$ cat config.mk
export PLATFORM = asap7
export DESIGN_NAME = fb_div_ctrl_flat
export DESIGN_NICKNAME = d
export VERILOG_FILES = /design/src/rtl/fb_div_pkg.sv /design/src/rtl/fb_div_ctrl_if.sv /design/src/rtl/fb_div_core.sv /design/src/rtl/fb_div_ctrl.sv /design/src/flat_wrapper.sv
export SDC_FILE = /design/constraint.sdc
export NUM_CORES = 1
export LEC_CHECK = 0
export ABC_AREA = 1
export BUFFER_PORTS_ARGS = -buffer_cell BUFx2_ASAP7_75t_R
export CAP_MARGIN = 20
export CORE_MARGIN = 1
export CORE_UTILIZATION = 48
export CORNER = TC
export DETAILED_ROUTE_END_ITERATION = 8
export PLACE_DENSITY = 0.67
export SETUP_SLACK_MARGIN = 2.0
export SYNTH_ARGS = -nofsm -noshare
export SYNTH_HDL_FRONTEND = slang
export SYNTH_SLANG_ARGS = --single-unit
export TNS_END_PERCENT = 50
$ cat constraint.sdc
# times in ps, capacitances in fF
create_clock -name clk -period 385 [get_ports clk]
set_input_delay 57.75 -clock clk [delete_from_list [all_inputs] [get_ports clk]]
set_output_delay 57.75 -clock clk [all_outputs]
set_load 1 [all_outputs]
$ cat src/rtl/fb_div_pkg.sv
// fb_div_pkg: shared types and constants for the PLL
// feedback divider and its ratio-switch sequencer.
package fb_div_pkg;

    typedef enum logic [1:0] {
        IDLE,
        WAIT_WRAP,
        SETTLE
    } fb_div_state_e;

    localparam int MIN_N = 2;

endpackage

$ cat src/rtl/fb_div_ctrl_if.sv
// fb_div_ctrl_if: ratio configuration handshake between the
// PLL lock logic (master) and the feedback divider (slave).
interface fb_div_ctrl_if #(
    parameter int W = 4
);

    logic         cfg_valid;
    logic [W-1:0] cfg_ratio;
    logic         cfg_ready;
    logic         cfg_done;
    logic         cfg_err;

    modport master (
        output cfg_valid,
        output cfg_ratio,
        input  cfg_ready,
        input  cfg_done,
        input  cfg_err
    );

    modport slave (
        input  cfg_valid,
        input  cfg_ratio,
        output cfg_ready,
        output cfg_done,
        output cfg_err
    );

endinterface

$ cat src/rtl/fb_div_core.sv
// fb_div_core: dual-edge divide-by-N counter with 50% duty
// decode; odd ratios stretch the high phase by half a cycle.
module fb_div_core
    import fb_div_pkg::*;
#(
    parameter int W = 4
) (
    input  logic         clk,
    input  logic         rst_n,
    input  logic         run,
    input  logic [W-1:0] ratio,
    output logic         terminal,
    output logic         clk_fb
);

    logic [W-1:0] cnt_pos_q;
    logic [W-1:0] cnt_pos_d;
    logic [W-1:0] cnt_neg_q;
    logic [W-1:0] half;
    logic         pos_hi;
    logic         neg_hi;

    assign half     = ratio >> 1;
    assign terminal = run & (cnt_pos_q == ratio - W'(1));

    always_comb begin
        cnt_pos_d = cnt_pos_q + W'(1);
        if (!run || terminal) begin
            cnt_pos_d = '0;
        end
    end

    always_ff @(posedge clk or negedge rst_n) begin
        if (!rst_n) begin
            cnt_pos_q <= '0;
        end else begin
            cnt_pos_q <= cnt_pos_d;
        end
    end

    // Half-cycle delayed copy keeps both edges on the same ratio.
    always_ff @(negedge clk or negedge rst_n) begin
        if (!rst_n) begin
            cnt_neg_q <= '0;
        end else begin
            cnt_neg_q <= cnt_pos_q;
        end
    end

    assign pos_hi = run & (cnt_pos_q < half);
    assign neg_hi = run & ratio[0] & (cnt_neg_q < half);
    assign clk_fb = pos_hi | neg_hi;

endmodule

$ cat src/rtl/fb_div_ctrl.sv
// fb_div_ctrl: feedback divider top; applies new ratios only at
// an output-period boundary and reports settling to lock logic.
module fb_div_ctrl
    import fb_div_pkg::*;
#(
    parameter int W              = 4,
    parameter int DEFAULT_N      = 3,
    parameter int SETTLE_PERIODS = 2
) (
    input  logic         clk,
    input  logic         rst_n,
    input  logic         div_en,
    fb_div_ctrl_if.slave cfg,
    output logic [W-1:0] ratio_cur,
    output logic         clk_fb
);

    localparam int SCW = $clog2(SETTLE_PERIODS + 1);

    fb_div_state_e state_q;
    fb_div_state_e state_d;
    logic          run_q;
    logic [W-1:0]  pend_q;
    logic [W-1:0]  pend_d;
    logic [W-1:0]  ratio_q;
    logic [W-1:0]  ratio_d;
    logic [SCW-1:0] settle_q;
    logic [SCW-1:0] settle_d;
    logic          done_q;
    logic          done_d;
    logic          err_q;
    logic          err_d;
    logic          terminal;

    fb_div_core #(
        .W (W)
    ) u_core (
        .clk      (clk),
        .rst_n    (rst_n),
        .run      (run_q),
        .ratio    (ratio_q),
        .terminal (terminal),
        .clk_fb   (clk_fb)
    );

    always_ff @(posedge clk or negedge rst_n) begin
        if (!rst_n) begin
            state_q <= IDLE;
        end else begin
            state_q <= state_d;
        end
    end

    always_ff @(posedge clk or negedge rst_n) begin
        if (!rst_n) begin
            run_q    <= 1'b0;
            pend_q   <= W'(DEFAULT_N);
            ratio_q  <= W'(DEFAULT_N);
            settle_q <= '0;
            done_q   <= 1'b0;
            err_q    <= 1'b0;
        end else begin
            run_q    <= div_en;
            pend_q   <= pend_d;
            ratio_q  <= ratio_d;
            settle_q <= settle_d;
            done_q   <= done_d;
            err_q    <= err_d;
        end
    end

    always_comb begin
        state_d  = state_q;
        pend_d   = pend_q;
        ratio_d  = ratio_q;
        settle_d = settle_q;
        done_d   = 1'b0;
        err_d    = 1'b0;
        unique case (state_q)
            IDLE: begin
                if (cfg.cfg_valid) begin
                    if (cfg.cfg_ratio < W'(MIN_N)) begin
                        err_d = 1'b1;
                    end else begin
                        pend_d  = cfg.cfg_ratio;
                        state_d = WAIT_WRAP;
                    end
                end
            end
            WAIT_WRAP: begin
                // Stopped divider has no period edge to wait for.
                if (!run_q || terminal) begin
                    ratio_d  = pend_q;
                    settle_d = '0;
                    state_d  = SETTLE;
                end
            end
            SETTLE: begin
                if (terminal) begin
                    if (settle_q == SCW'(SETTLE_PERIODS - 1)) begin
                        done_d  = 1'b1;
                        state_d = IDLE;
                    end else begin
                        settle_d = settle_q + SCW'(1);
                    end
                end
            end
            default: begin
                state_d = IDLE;
            end
        endcase
    end

    always_comb begin
        cfg.cfg_ready = (state_q == IDLE);
        cfg.cfg_done  = done_q;
        cfg.cfg_err   = err_q;
        ratio_cur     = ratio_q;
    end

endmodule
$ cat src/flat_wrapper.sv
// flat-port wrapper written by rule: the top's interface ports become plain ports
module fb_div_ctrl_flat import fb_div_pkg::*;
#(
    parameter int W              = 4,
    parameter int DEFAULT_N      = 3,
    parameter int SETTLE_PERIODS = 2
)
  (clk, rst_n, div_en, ratio_cur, clk_fb, cfg_cfg_valid, cfg_cfg_ratio, cfg_cfg_ready, cfg_cfg_done, cfg_cfg_err);
  fb_div_ctrl_if #(.W(W)) cfg_i ();
  input  logic clk;
  input  logic rst_n;
  input  logic div_en;
  output logic [W-1:0] ratio_cur;
  output logic clk_fb;
  input wire logic [$bits(cfg_i.cfg_valid)-1:0] cfg_cfg_valid;
  input wire logic [$bits(cfg_i.cfg_ratio)-1:0] cfg_cfg_ratio;
  output wire logic [$bits(cfg_i.cfg_ready)-1:0] cfg_cfg_ready;
  output wire logic [$bits(cfg_i.cfg_done)-1:0] cfg_cfg_done;
  output wire logic [$bits(cfg_i.cfg_err)-1:0] cfg_cfg_err;
  assign cfg_i.cfg_valid = cfg_cfg_valid;
  assign cfg_i.cfg_ratio = cfg_cfg_ratio;
  assign cfg_cfg_ready = cfg_i.cfg_ready;
  assign cfg_cfg_done = cfg_i.cfg_done;
  assign cfg_cfg_err = cfg_i.cfg_err;
  fb_div_ctrl #(.W(W), .DEFAULT_N(DEFAULT_N), .SETTLE_PERIODS(SETTLE_PERIODS)) u_core (.clk(clk), .rst_n(rst_n), .div_en(div_en), .cfg(cfg_i), .ratio_cur(ratio_cur), .clk_fb(clk_fb));
endmodule
# Word-level counts from Yosys, hierarchy flattened
# Cells that the tools add are included.
# totals
inputBits	8
elab_cells	56
regBits	23
# classes
add_sub_neg	3
magnitude_cmp	3
mux	17
bitwise	6
n_eq_ne	10
reduce_logical	8
# ops
op	n
$mux 2	8
$ne 2x2->1 const B	5
$lt 4x3->1	2
$mux 1	6
$pmux 2 s3	1
$reduce_and 5->1	1
$add 4x1->4 const B	1
$and 1x1->1	4
$eq 2x1->1 const B	2
$eq 4x4->1	1
$lt 4x2->1 const B	1
$mux 4	1
$pmux 2 s2	1
$reduce_and 4->1	1
$sub 4x1->4 const B	1
$reduce_and 3->1	1
$add 2x1->2 const B	1
$eq 2x2->1 const B	1
$logic_not 2->1	1
$ne 2x1->1 const B	1
$reduce_and 2->1	1
$reduce_bool 2->1	1
$logic_not 1->1	1
$logic_or 1x1->1	1
2 further kinds	2

# Longest topological paths before layout
# Gate-level depths: netlist (run 1).
# depth
ltp_word	6
ltp_mapped	10
ltp_nobuf	9

# Modules after synthesis
# A second synthesis (run 1) with hierarchy kept.
# hier_totals
cells_unflattened	128
hier_area_um2	18.167
# by_module_without_submodules
mod	n_inst	area_per_inst_um2	seq_area_each_um2	cells_per_inst
fb_div_ctrl	1	10.964	5.686	78
fb_div_core	1	7.203	3.033	50

==> results.py, run 1 <==
metrics = {
    "critical_path": {
        "cp-startpoint": "u_core.u_core.cnt_neg_q[1]",
        "crit_family": "compound AO/OA/AOI/OAI gates",
        "r2r_start": "u_core.u_core.cnt_pos_q[1]",
        "crit_cells": 4,
        "rr_endpoint": "u_core.settle_q[0]",
        "r2r.worst_path.cells": 8,
        "slowest_stage": "DFFASRHQNx1",
        "critPathKind": "reg -> out",
        "cp_common_cell": "OA21x2",
        "cp.required_ps": 327,
        "critPathLaunchType": "register",
        "endpoint": "clk_fb",
        "critical-path-max-stage-delay_ps": 59,
        "path_buf_inv": 1,
        "path_max_fanout": 2,
        "cp-end-kind": "output pin",
        "ff2ff_setup_slack_ps": 67,
        "crit_path_cell_trace": "OA211x2, OA21x2, OA21x2, BUFx3",
        "cp.arrival_ps": 414,
    },
    "synth": {
        "ys_ff_latch": 23,
        "syn-instance-count": 123,
        "synth_top_flop_cell": "DFFASRHQNx1",
        "ys_types": 26,
        "syn_area_um2": 18.3,
        "ys_seq_area_share_pct": 47.5,
        "async_flop_share_pct": 100,
        "synth.avg_cell_area_um2": 0.149,
        "ys_warn_count": 1,
    },
    "timing": {
        "rsz0062_at_grt": "yes",
        "worst_pin_slew_ps": 76.6,
        "layout_setup_ws_ps": -87.2,
        "fin_worst_skew_ps": 11.3,
        "timing.final.max_slew_violations": 0,
        "max-slew-margin-rel_pct": 76.1,
        "setup_viol": 1,
        "hold_violations": 0,
    },
    "clock_network": {
        "clkTransAtPathRegs_ps": 44,
        "clockRootBuffer": "BUFx2",
        "cts_made_buffers": 3,
        "cts_tree": "done",
        "cts.sinks": 23,
        "cts_setup_buffers": 0,
        "cts.path.max_buffers": 2,
        "clk_latency_ps": 58,
        "cts_max_level": 1,
    },
    "route": {
        "wl_m3_um": 132,
        "drt_iter0_drc": 14,
        "avgRoutedWirePerCell_um": 1.21,
        "dr.pass1.iters": 2,
        "drc": 0,
        "ant_nets": 0,
        "finalWirelength_um": 256,
        "wl_m2_um": 91,
        "via_per_inst": 5.29,
        "wl_m4_um": 22,
        "num_vias": 1121,
    },
    "pwr": {
        "ir_drop_v": 0.00385,
        "p_per_area_mw_per_mm2": 15000,
        "leakagePower_nw": 13.0,
    },
    "global_routing": {
        "overflow": 0,
        "use_m4_pct": 2.17,
        "grt_pass1_vias": 1137,
        "use_m3_pct": 11.2,
        "grt_pass1_wl_um": 456,
        "grt_max_degree": 15,
        "top_usage_layer": "M3",
        "m2_usage_pct": 10.5,
        "grt_usage_pct": 5.38,
    },
    "placed_design": {
        "io_buffers": 15,
        "pre_cts_ws_ps": -20.1,
        "place_inst": 203,
        "place_area_um2": 21.5,
        "dp_hpwl_um": 215,
        "place_congestion": 0.493,
    },
    "die": {
        "initial_core_util_pct": 50.6,
        "fp.coreArea_um2": 36.2,
        "fp.dieW_um": 8.18,
        "ios": 16,
        "fp-row-count": 22,
        "dieArea_um2": 66.9,
        "die_h_um": 8.18,
    },
    "final_layout": {
        "layout.cells.non_filler": 212,
        "drive_gt1_share_pct": 29.8,
        "final_area_um2": 22.2,
        "area_growth_pct": 20.8,
        "nets": 177,
        "n_antenna_cell": 0,
    },
    "status": {
        "violations": "setup timing",
        "status": "finished with violations",
    },
    "worst_hold_path": {
        "hold_class": "in -> reg",
    },
    "run": {
        "max_cap_violations": 0,
    },
}
## stage by stage
step                utilization [%]  hold WS [ps]  setup TNS, ps  power, W
floorplan                         -          31.1              0  0.000277
global placement               59.5          56.3          -17.3  0.000299
detailed placement             59.5          57.1          -20.1  0.000301
CTS                            61.1          14.1          -89.1  0.000337
global route                   61.1          10.8          -94.7  0.000349
finish                         61.1          15.2          -87.2  0.000333
## worst register-to-register path, stage delays in order, from the launching register on
cell	delay [ps]
DFFASRHQNx1	87
XOR2x1	39
OAI21x1	22
NOR2x2	15
NAND2x2	16
OAI21x1	32
NAND2x2	54
AOI21x1	24
NOR2x2	13
## cell families (layout without fill, tap and decap cells)
family / after synthesis / count (layout) / share of synthesized area (%)
other cells: 1 / 23 / 0.238
buf+inv: 25 / 48 / 7.15
compound gates: 30 / 30 / 18.7
simple gates: 38 / 38 / 21.0
flops: 23 / 23 / 47.5
xor+xnor: 6 / 6 / 5.41
## registers in the layout, summed over array words and instances (netlist names)
name and count:
u_core.state_q 2, u_core.cfg.cfg_err 1, u_core.settle_q 2, u_core.run_q 1
u_core.u_core.cnt_pos_q 4, u_core.u_core.cnt_neg_q 4, u_core.pend_q 4, u_core.ratio_cur 4
u_core.cfg.cfg_done 1
## synthesized netlist by cell type (2+ instances only)
library cell	instances	area share [%]
NOR2x2	2	1.6
NAND2x1	12	5.7
AOI211x1	2	1.9
XOR2x2	3	2.6
AO21x1	3	1.4
AND2x2	2	0.95
INVx2	3	0.95
DFFASRHQNx1	23	48
AND3x1	2	0.95
OA21x2	9	5.0
INVx1	19	4.5
NOR2x1	10	4.8
OAI21x1	6	3.8
AO22x1	2	1.4
OR3x1	2	0.95
NOR3x1	2	1.7
XOR2x1	2	1.9
NAND2x2	4	3.2
AOI21x1	5	3.2
AND4x1	2	1.1
OA211x2	3	1.9
## final cells by class
| cell class | count | area, um2 |
|---|---|---|
| Clock buffer | 3 | 0.219 |
| Clock inverter | 5 | 0.277 |
| Fill cell | 207 | 14.1 |
| Inverter | 22 | 1.05 |
| Multi-Input combinational cell | 74 | 8.27 |
| Sequential cell | 23 | 8.72 |
| Tap cell | 44 | 1.28 |
| Tie cell | 23 | 1.01 |
| Timing Repair Buffer | 18 | 1.34 |
## power breakdown
group | switching [W] | internal (W)
Clock | 0.0000269 | 0.0000116
Sequential | 0.0000217 | 0.0000938
Combinational | 0.0000981 | 0.0000813
## per-layer routing
metal	vias up	share of wire (%)
M6	0	0
M1	453	-
M5	0	3.5
M4	11	8.6
M3	48	52
M7	-	0
M2	609	36
## cell usage in the layout, fill, tap and decap left out, types with 2 or more instances in the layout
master / count
NAND2x2: 4
OA211x2: 3
BUFx3: 2
XOR2x2: 3
TIEHIx1: 23
NOR2x2: 2
AOI21x1: 5
NAND2x1: 12
AND2x2: 2
BUFx2: 19
OA21x2: 9
AO21x1: 3
AND4x1: 2
XOR2x1: 2
AND3x1: 2
AO22x1: 2
NOR2x1: 10
OR3x1: 2
OAI21x1: 6
DFFASRHQNx1: 23
INVx1: 22
AOI211x1: 2
NOR3x1: 2
INVx2: 3
## how the worst min path moves through the flow
stage / start / endpoint / cells past startpoint
floorplan: rst_n / u_core.pend_q[0] / 0
global placement: u_core.pend_q[2] / u_core.ratio_cur[2] / 1
detailed placement: u_core.pend_q[2] / u_core.ratio_cur[2] / 1
CTS: div_en / u_core.run_q / 2
global route: div_en / u_core.run_q / 2
finish: div_en / u_core.run_q / 2
## what timing repair did
action                     4_1_cts  5_1_grt
setup endpoints to repair        1        1
hold buffers                     2        0
resized for setup                1        0
pin swaps                        0        0
hold endpoints to repair         3        0
No activity file was read; power rests on OpenSTA's default activity.
==> run 2, diff against run 1 <==
--- a/config.mk
+++ b/config.mk
@@ -12,9 +12,11 @@
 export CORE_UTILIZATION = 48
 export CORNER = TC
 export DETAILED_ROUTE_END_ITERATION = 8
-export PLACE_DENSITY = 0.67
+export PLACE_DENSITY = 0.7
 export SETUP_SLACK_MARGIN = 2.0
 export SYNTH_ARGS = -nofsm -noshare
 export SYNTH_HDL_FRONTEND = slang
+export SYNTH_HIERARCHICAL = 1
+export SYNTH_MINIMUM_KEEP_SIZE = 0
 export SYNTH_SLANG_ARGS = --single-unit
 export TNS_END_PERCENT = 50
==> constraint.sdc (replaced) <==
# times in ps, capacitances in fF
create_clock -name clk -period 390 [get_ports clk]
set_input_delay 58.5 -clock clk [delete_from_list [all_inputs] [get_ports clk]]
set_output_delay 58.5 -clock clk [all_outputs]
set_load 1 [all_outputs]
==> run 2 against run 1 <==
Against the previous run: the run still ends with setup timing unresolved; worst hold slack got worse by 11 ps; final area decreased by 0.79%; clock power decreased by 8.5%; core utilization decreased by 0.48 points; sequential cell count unchanged; global-route usage increased by 0.26 points.
==> results.py, run 2 <==
metrics = {
    "pwr": {
        "leakagePower_nw": 12.9,
        "swShare_pct": 44.5,
        "clockPowerShare_pct": 11.0,
        "p_per_area_mw_per_mm2": 14600,
        "ir_drop_v": 0.00385,
        "comb_power_share_pct": 53.7,
        "switching_power_w": 0.000143,
        "internal_power_w": 0.000179,
        "seqPwrFrac_pct": 35.3,
        "p_total_w": 0.000322,
    },
    "clock_network": {
        "clk_latency_ps": 55,
        "holdBufCountCts": 0,
        "clkTransAtPathRegs_ps": 36,
        "cts_max_level": 1,
        "cts.path.max_buffers": 2,
        "cts.sinks": 23,
        "cts_tree": "done",
        "clockRootBuffer": "BUFx2",
        "cts_made_buffers": 3,
    },
    "critical_path": {
        "path_max_fanout": 2,
        "cp-end-kind": "output pin",
        "cp.arrival_ps": 414,
        "cp.required_ps": 332,
        "critPathLaunchType": "register",
        "critPathKind": "reg -> out",
    },
    "synth": {
        "synth_top_area_cell": "DFFASRHQNx1",
        "synth_top_cell_area_share_pct": 48.0,
        "synth_area_leaders": "DFFASRHQNx1, NOR2x1, OAI21x1, INVx1, AO21x1",
        "syn-instance-count": 128,
        "ys_top_cells_by_count": "DFFASRHQNx1, NOR2x1, INVx1",
        "synth_top_flop_cell": "DFFASRHQNx1",
        "async_flop_share_pct": 100,
        "ys_seq_area_share_pct": 48.0,
        "ys_ff_latch": 23,
        "synth.avg_cell_area_um2": 0.142,
        "synth.most_common_cell": "DFFASRHQNx1",
        "syn_area_um2": 18.2,
        "ys_warn_count": 34,
        "ys_types": 24,
    },
    "placed_design": {
        "dp_hpwl_um": 220,
        "place_inst": 209,
        "place_congestion": 0.472,
        "io_buffers": 15,
    },
    "timing": {
        "setup_tns_ps": -82.2,
        "timing.final.max_slew_violations": 0,
        "hold_violations": 0,
        "layout_setup_ws_ps": -82.2,
        "fin_worst_skew_ps": 11.1,
        "setup_viol": 1,
        "max-slew-margin-rel_pct": 77.0,
        "worst_pin_slew_ps": 73.7,
        "rsz0062_at_grt": "yes",
    },
    "route": {
        "via_per_inst": 5.44,
        "highest_layer": "M5",
        "drt_iter0_drc": 8,
        "wl_m2_um": 98,
        "ant_nets": 0,
        "dr.pass1.iters": 2,
        "wl_m3_um": 138,
        "num_vias": 1175,
        "drc": 0,
        "avgRoutedWirePerCell_um": 1.26,
        "wl_m4_um": 22,
        "finalWirelength_um": 272,
    },
    "worst_hold_path": {
        "hold_class": "in -> reg",
    },
    "die": {
        "fp.coreArea_um2": 36.2,
        "fp-row-count": 22,
        "initial_core_util_pct": 50.1,
        "ios": 16,
        "dieArea_um2": 66.5,
        "fp.dieW_um": 8.15,
        "die_h_um": 8.15,
    },
    "final_layout": {
        "drive_gt1_share_pct": 24.4,
        "final_cell_mix": "INVx1, DFFASRHQNx1, TIEHIx1",
        "n_antenna_cell": 0,
        "layout.cells.non_filler": 216,
        "area_growth_pct": 21.0,
        "nets": 181,
        "layout_commonest_cell": "INVx1",
    },
    "global_routing": {
        "grt_pass1_wl_um": 474,
        "overflow": 0,
        "grt_pass1_vias": 1140,
        "grt_usage_pct": 5.64,
        "grt_max_degree": 20,
    },
    "status": {
        "status": "finished with violations",
        "violations": "setup timing",
    },
    "run": {
        "max_cap_violations": 0,
    },
}
run 2: changes by cell type after synthesis, moves of 2 or more:
cell,before,now
NAND2x1,12,8
NOR3x1,2,0
NOR2x1,10,22
OA21x2,9,4
AOI211x1,2,0
OAI21x1,6,8
INVx1,19,21
AO21x1,3,9
run 2: cell families (layout without fill, tap and decap cells):
kind of cell	count (synthesis)	after routing	share of synthesized area, %
buf+inv	26	49	6.90
other cells	2	23	0.482
xor+xnor	5	5	4.57
flops	23	23	48.0
simple gates	41	41	21.7
compound gates	31	31	18.3
run 2: area by class of cell:
type	count	area, um2
clock buffer	4	0.292
tap	44	1.28
sequential	23	8.72
timing repair buffer	16	1.20
tie	23	1.01
fill	208	14.3
inverter	25	1.21
clock inverter	4	0.175
multi-input combinational	77	8.11
run 2: timing repair:
action	in CTS	in global routing
resized for setup	1	0
setup endpoints to repair	1	1
setup buffers	0	0
run 2: metal layers:
metal / global-route usage [%] / vias up
M6: 0 / 0
M7: 0 / -
M1: - / 457
M3: 11.5 / 54
M5: 2.73 / 0
M2: 11.8 / 651
M4: 1.67 / 13
run 2: worst max-delay path, cell delays in order, from the launching register on:
cell,delay [ps]
DFFASRHQNx1,58
OA211x2,35
OA21x2,24
OA21x2,23
BUFx3,17
run 2: stage by stage:
stage               instance area [um2]  utilization, %  worst slack, ps  hold WS, ps
floorplan                          19.1               -             2.24         31.8
global placement                   21.5            59.5            -16.8         62.5
detailed placement                 21.5            59.5            -18.6         61.7
CTS                                22.0            60.7            -83.2         2.90
global route                       22.0            60.7            -88.8        0.145
finish                             22.0            60.7            -82.2         4.39
run 2: path summary, 6_finish.rpt:
kind                                             from                         end  slack [ps]  depth (start not counted)
hold reg to reg                    u_core/settle_q[1]          u_core/settle_q[1]          60                          1
max in group asynchronous                       rst_n  u_core/u_core/cnt_neg_q[3]         187                          1
setup / recovery           u_core/u_core/cnt_neg_q[1]                      clk_fb         -82                          4
setup reg to reg                  u_core/ratio_cur[3]          u_core/settle_q[0]          52                         12
min in group asynchronous                       rst_n  u_core/u_core/cnt_pos_q[2]          33                          2
hold / removal                                 div_en                u_core/run_q           4                          1
run 2: power groups by stage:
stage            Clock, W  Combinational [W]  Sequential [W]
2_1_floorplan  0.00000290           0.000149        0.000113
3_3_place_gp   0.00000290           0.000171        0.000115
3_5_place_dp   0.00000290           0.000173        0.000116
4_1_cts         0.0000366           0.000174        0.000114
5_1_grt         0.0000387           0.000183        0.000115
6_report        0.0000353           0.000173        0.000114
==> run 3, diff against run 2 <==
==> constraint.sdc (replaced) <==
# times in ps, capacitances in fF
create_clock -name clk -period 390 [get_ports clk]
set_input_delay 58.5 -clock clk [delete_from_list [all_inputs] [get_ports clk]]
set_output_delay 58.5 -clock clk [all_outputs]
set_load 2 [all_outputs]
==> run 3 against run 2 <==
Against the previous run: critical path depth is the same; combinational power grew 2%; first-iteration DRC count shrank 13%; clock-buffer cell count is the same; global-route usage grew 0.23 points; register-to-register slack is essentially flat; clock power grew 1%; clock skew grew 0.47 ps; critical path type unchanged; total power grew 1.5%; final area is the same; the run still ends with setup timing unresolved; core utilization is the same.
==> results.py, run 3 (synthesis results as in run 2) <==
metrics = {
    "final_layout": {
        "nets": 181,
        "layout.cells.non_filler": 216,
        "area_growth_pct": 21.0,
        "n_antenna_cell": 0,
        "final_cell_mix": "INVx1, DFFASRHQNx1, TIEHIx1",
        "drive_gt1_share_pct": 24.4,
        "final_core_util_pct": 60.7,
        "layout_commonest_cell": "INVx1",
    },
    "route": {
        "ant_nets": 0,
        "drt_iter0_drc": 7,
        "via_per_inst": 5.32,
        "num_vias": 1149,
        "avgRoutedWirePerCell_um": 1.29,
        "drc": 0,
        "dr.pass1.iters": 3,
        "finalWirelength_um": 279,
    },
    "die": {
        "fp.coreArea_um2": 36.2,
        "fp-row-count": 22,
        "fp.dieW_um": 8.15,
        "dieArea_um2": 66.5,
        "initial_core_util_pct": 50.1,
        "die_h_um": 8.15,
        "ios": 16,
    },
    "clock_network": {
        "holdBufCountCts": 0,
        "cts.path.max_buffers": 2,
        "cts.sinks": 23,
        "clockRootBuffer": "BUFx2",
        "cts_made_buffers": 3,
        "cts_setup_buffers": 0,
        "clk_latency_ps": 56,
        "cts_max_level": 1,
        "cts_tree": "done",
        "clkTransAtPathRegs_ps": 37,
    },
    "global_routing": {
        "overflow": 0,
        "grt_pass1_vias": 1194,
        "grt_max_degree": 20,
        "grt_usage_pct": 5.87,
        "grt_pass1_wl_um": 506,
    },
    "pwr": {
        "leakagePower_nw": 12.9,
        "ir_drop_v": 0.00367,
        "p_per_area_mw_per_mm2": 14900,
    },
    "critical_path": {
        "cp.arrival_ps": 417,
        "cp-startpoint": "u_core/u_core/cnt_neg_q[1]",
        "critPathLaunchType": "register",
        "endpoint": "clk_fb",
        "r2r.worst_path.cells": 12,
        "cp-end-kind": "output pin",
        "r2r_start": "u_core/ratio_cur[3]",
        "cp.required_ps": 332,
        "path_max_fanout": 2,
        "ff2ff_setup_slack_ps": 52,
        "critPathKind": "reg -> out",
        "rr_endpoint": "u_core/settle_q[0]",
    },
    "timing": {
        "hold_violations": 0,
        "fin_worst_skew_ps": 11.6,
        "rsz0062_at_grt": "yes",
        "timing.final.max_slew_violations": 0,
        "max-slew-margin-rel_pct": 76.6,
        "setup_tns_ps": -85.8,
        "layout_setup_ws_ps": -85.8,
        "setup_viol": 1,
        "worst_pin_slew_ps": 74.9,
    },
    "placed_design": {
        "io_buffers": 15,
        "place_inst": 209,
        "place_congestion": 0.491,
        "dp_hpwl_um": 232,
    },
    "status": {
        "status": "finished with violations",
        "violations": "setup timing",
    },
    "run": {
        "max_cap_violations": 0,
    },
    "worst_hold_path": {
        "hold_class": "in -> reg",
    },
}
[run 3: cell counts in the layout (fill, tap and decap cells not counted)]
No cell type changed its count.
[run 3: worst min-delay path by stage]
stage                             startpoint                  to  slack, ps  cells past startpoint
after global routing                  div_en        u_core/run_q        0.9                      1
final                                 div_en        u_core/run_q          4                      1
after global placement    u_core/settle_q[1]  u_core/settle_q[1]         61                      1
after detailed placement  u_core/settle_q[1]  u_core/settle_q[1]         63                      1
after CTS                             div_en        u_core/run_q          3                      1
after floorplan                        rst_n    u_core/pend_q[0]         32                      0
[run 3: per-stage QoR]
step	hold slack [ps]	area (um2)	total power [W]	worst slack, ps
2_1_floorplan	31.8	19.1	0.000268	-0.0211
3_3_place_gp	61.2	21.5	0.000293	-18.7
3_5_place_dp	62.5	21.5	0.000296	-21.2
4_1_cts	3.20	22.0	0.000329	-87.4
5_1_grt	0.897	22.0	0.000341	-93.0
6_report	4.44	22.0	0.000327	-85.8
[run 3: area by class of cell]
cell class / instances / area, um2
timing repair buffer: 16 / 1.20
fill: 217 / 14.3
inverter: 25 / 1.21
sequential: 23 / 8.72
clock buffer: 4 / 0.292
tie: 23 / 1.01
multi-input combinational: 77 / 8.11
tap: 44 / 1.28
clock inverter: 4 / 0.175
[run 3: repair_timing]
action,CTS,global route
resized for setup,1,0
pin swaps,0,2
cloned,0,0
endpoints found under the setup margin,1,1
[run 3: worst max-delay path: stages, from the launching register on]
cell         delay, ps
DFFASRHQNx1         59
OA211x2             35
OA21x2              24
OA21x2              23
BUFx3               19
[run 3: report_power, final]
part | total [W] | internal, W | switching (W)
logic | 0.000177 | 0.0000756 | 0.000101
clock network | 0.0000358 | 0.0000122 | 0.0000236
registers | 0.000114 | 0.0000909 | 0.0000230
total | 0.000327 | 0.000179 | 0.000148
[run 3: per-layer routing]
layer  wire [um]  GRT usage, %  share of wire (%)  up-vias
M4            24          2.41                8.6        9
M1             -             -                  -      458
M7             0             0                  0        -
M6             0             0                  0        0
M3           153          13.2                 55       48
M5             4          1.62                1.4        0
M2            96          11.2                 34      634
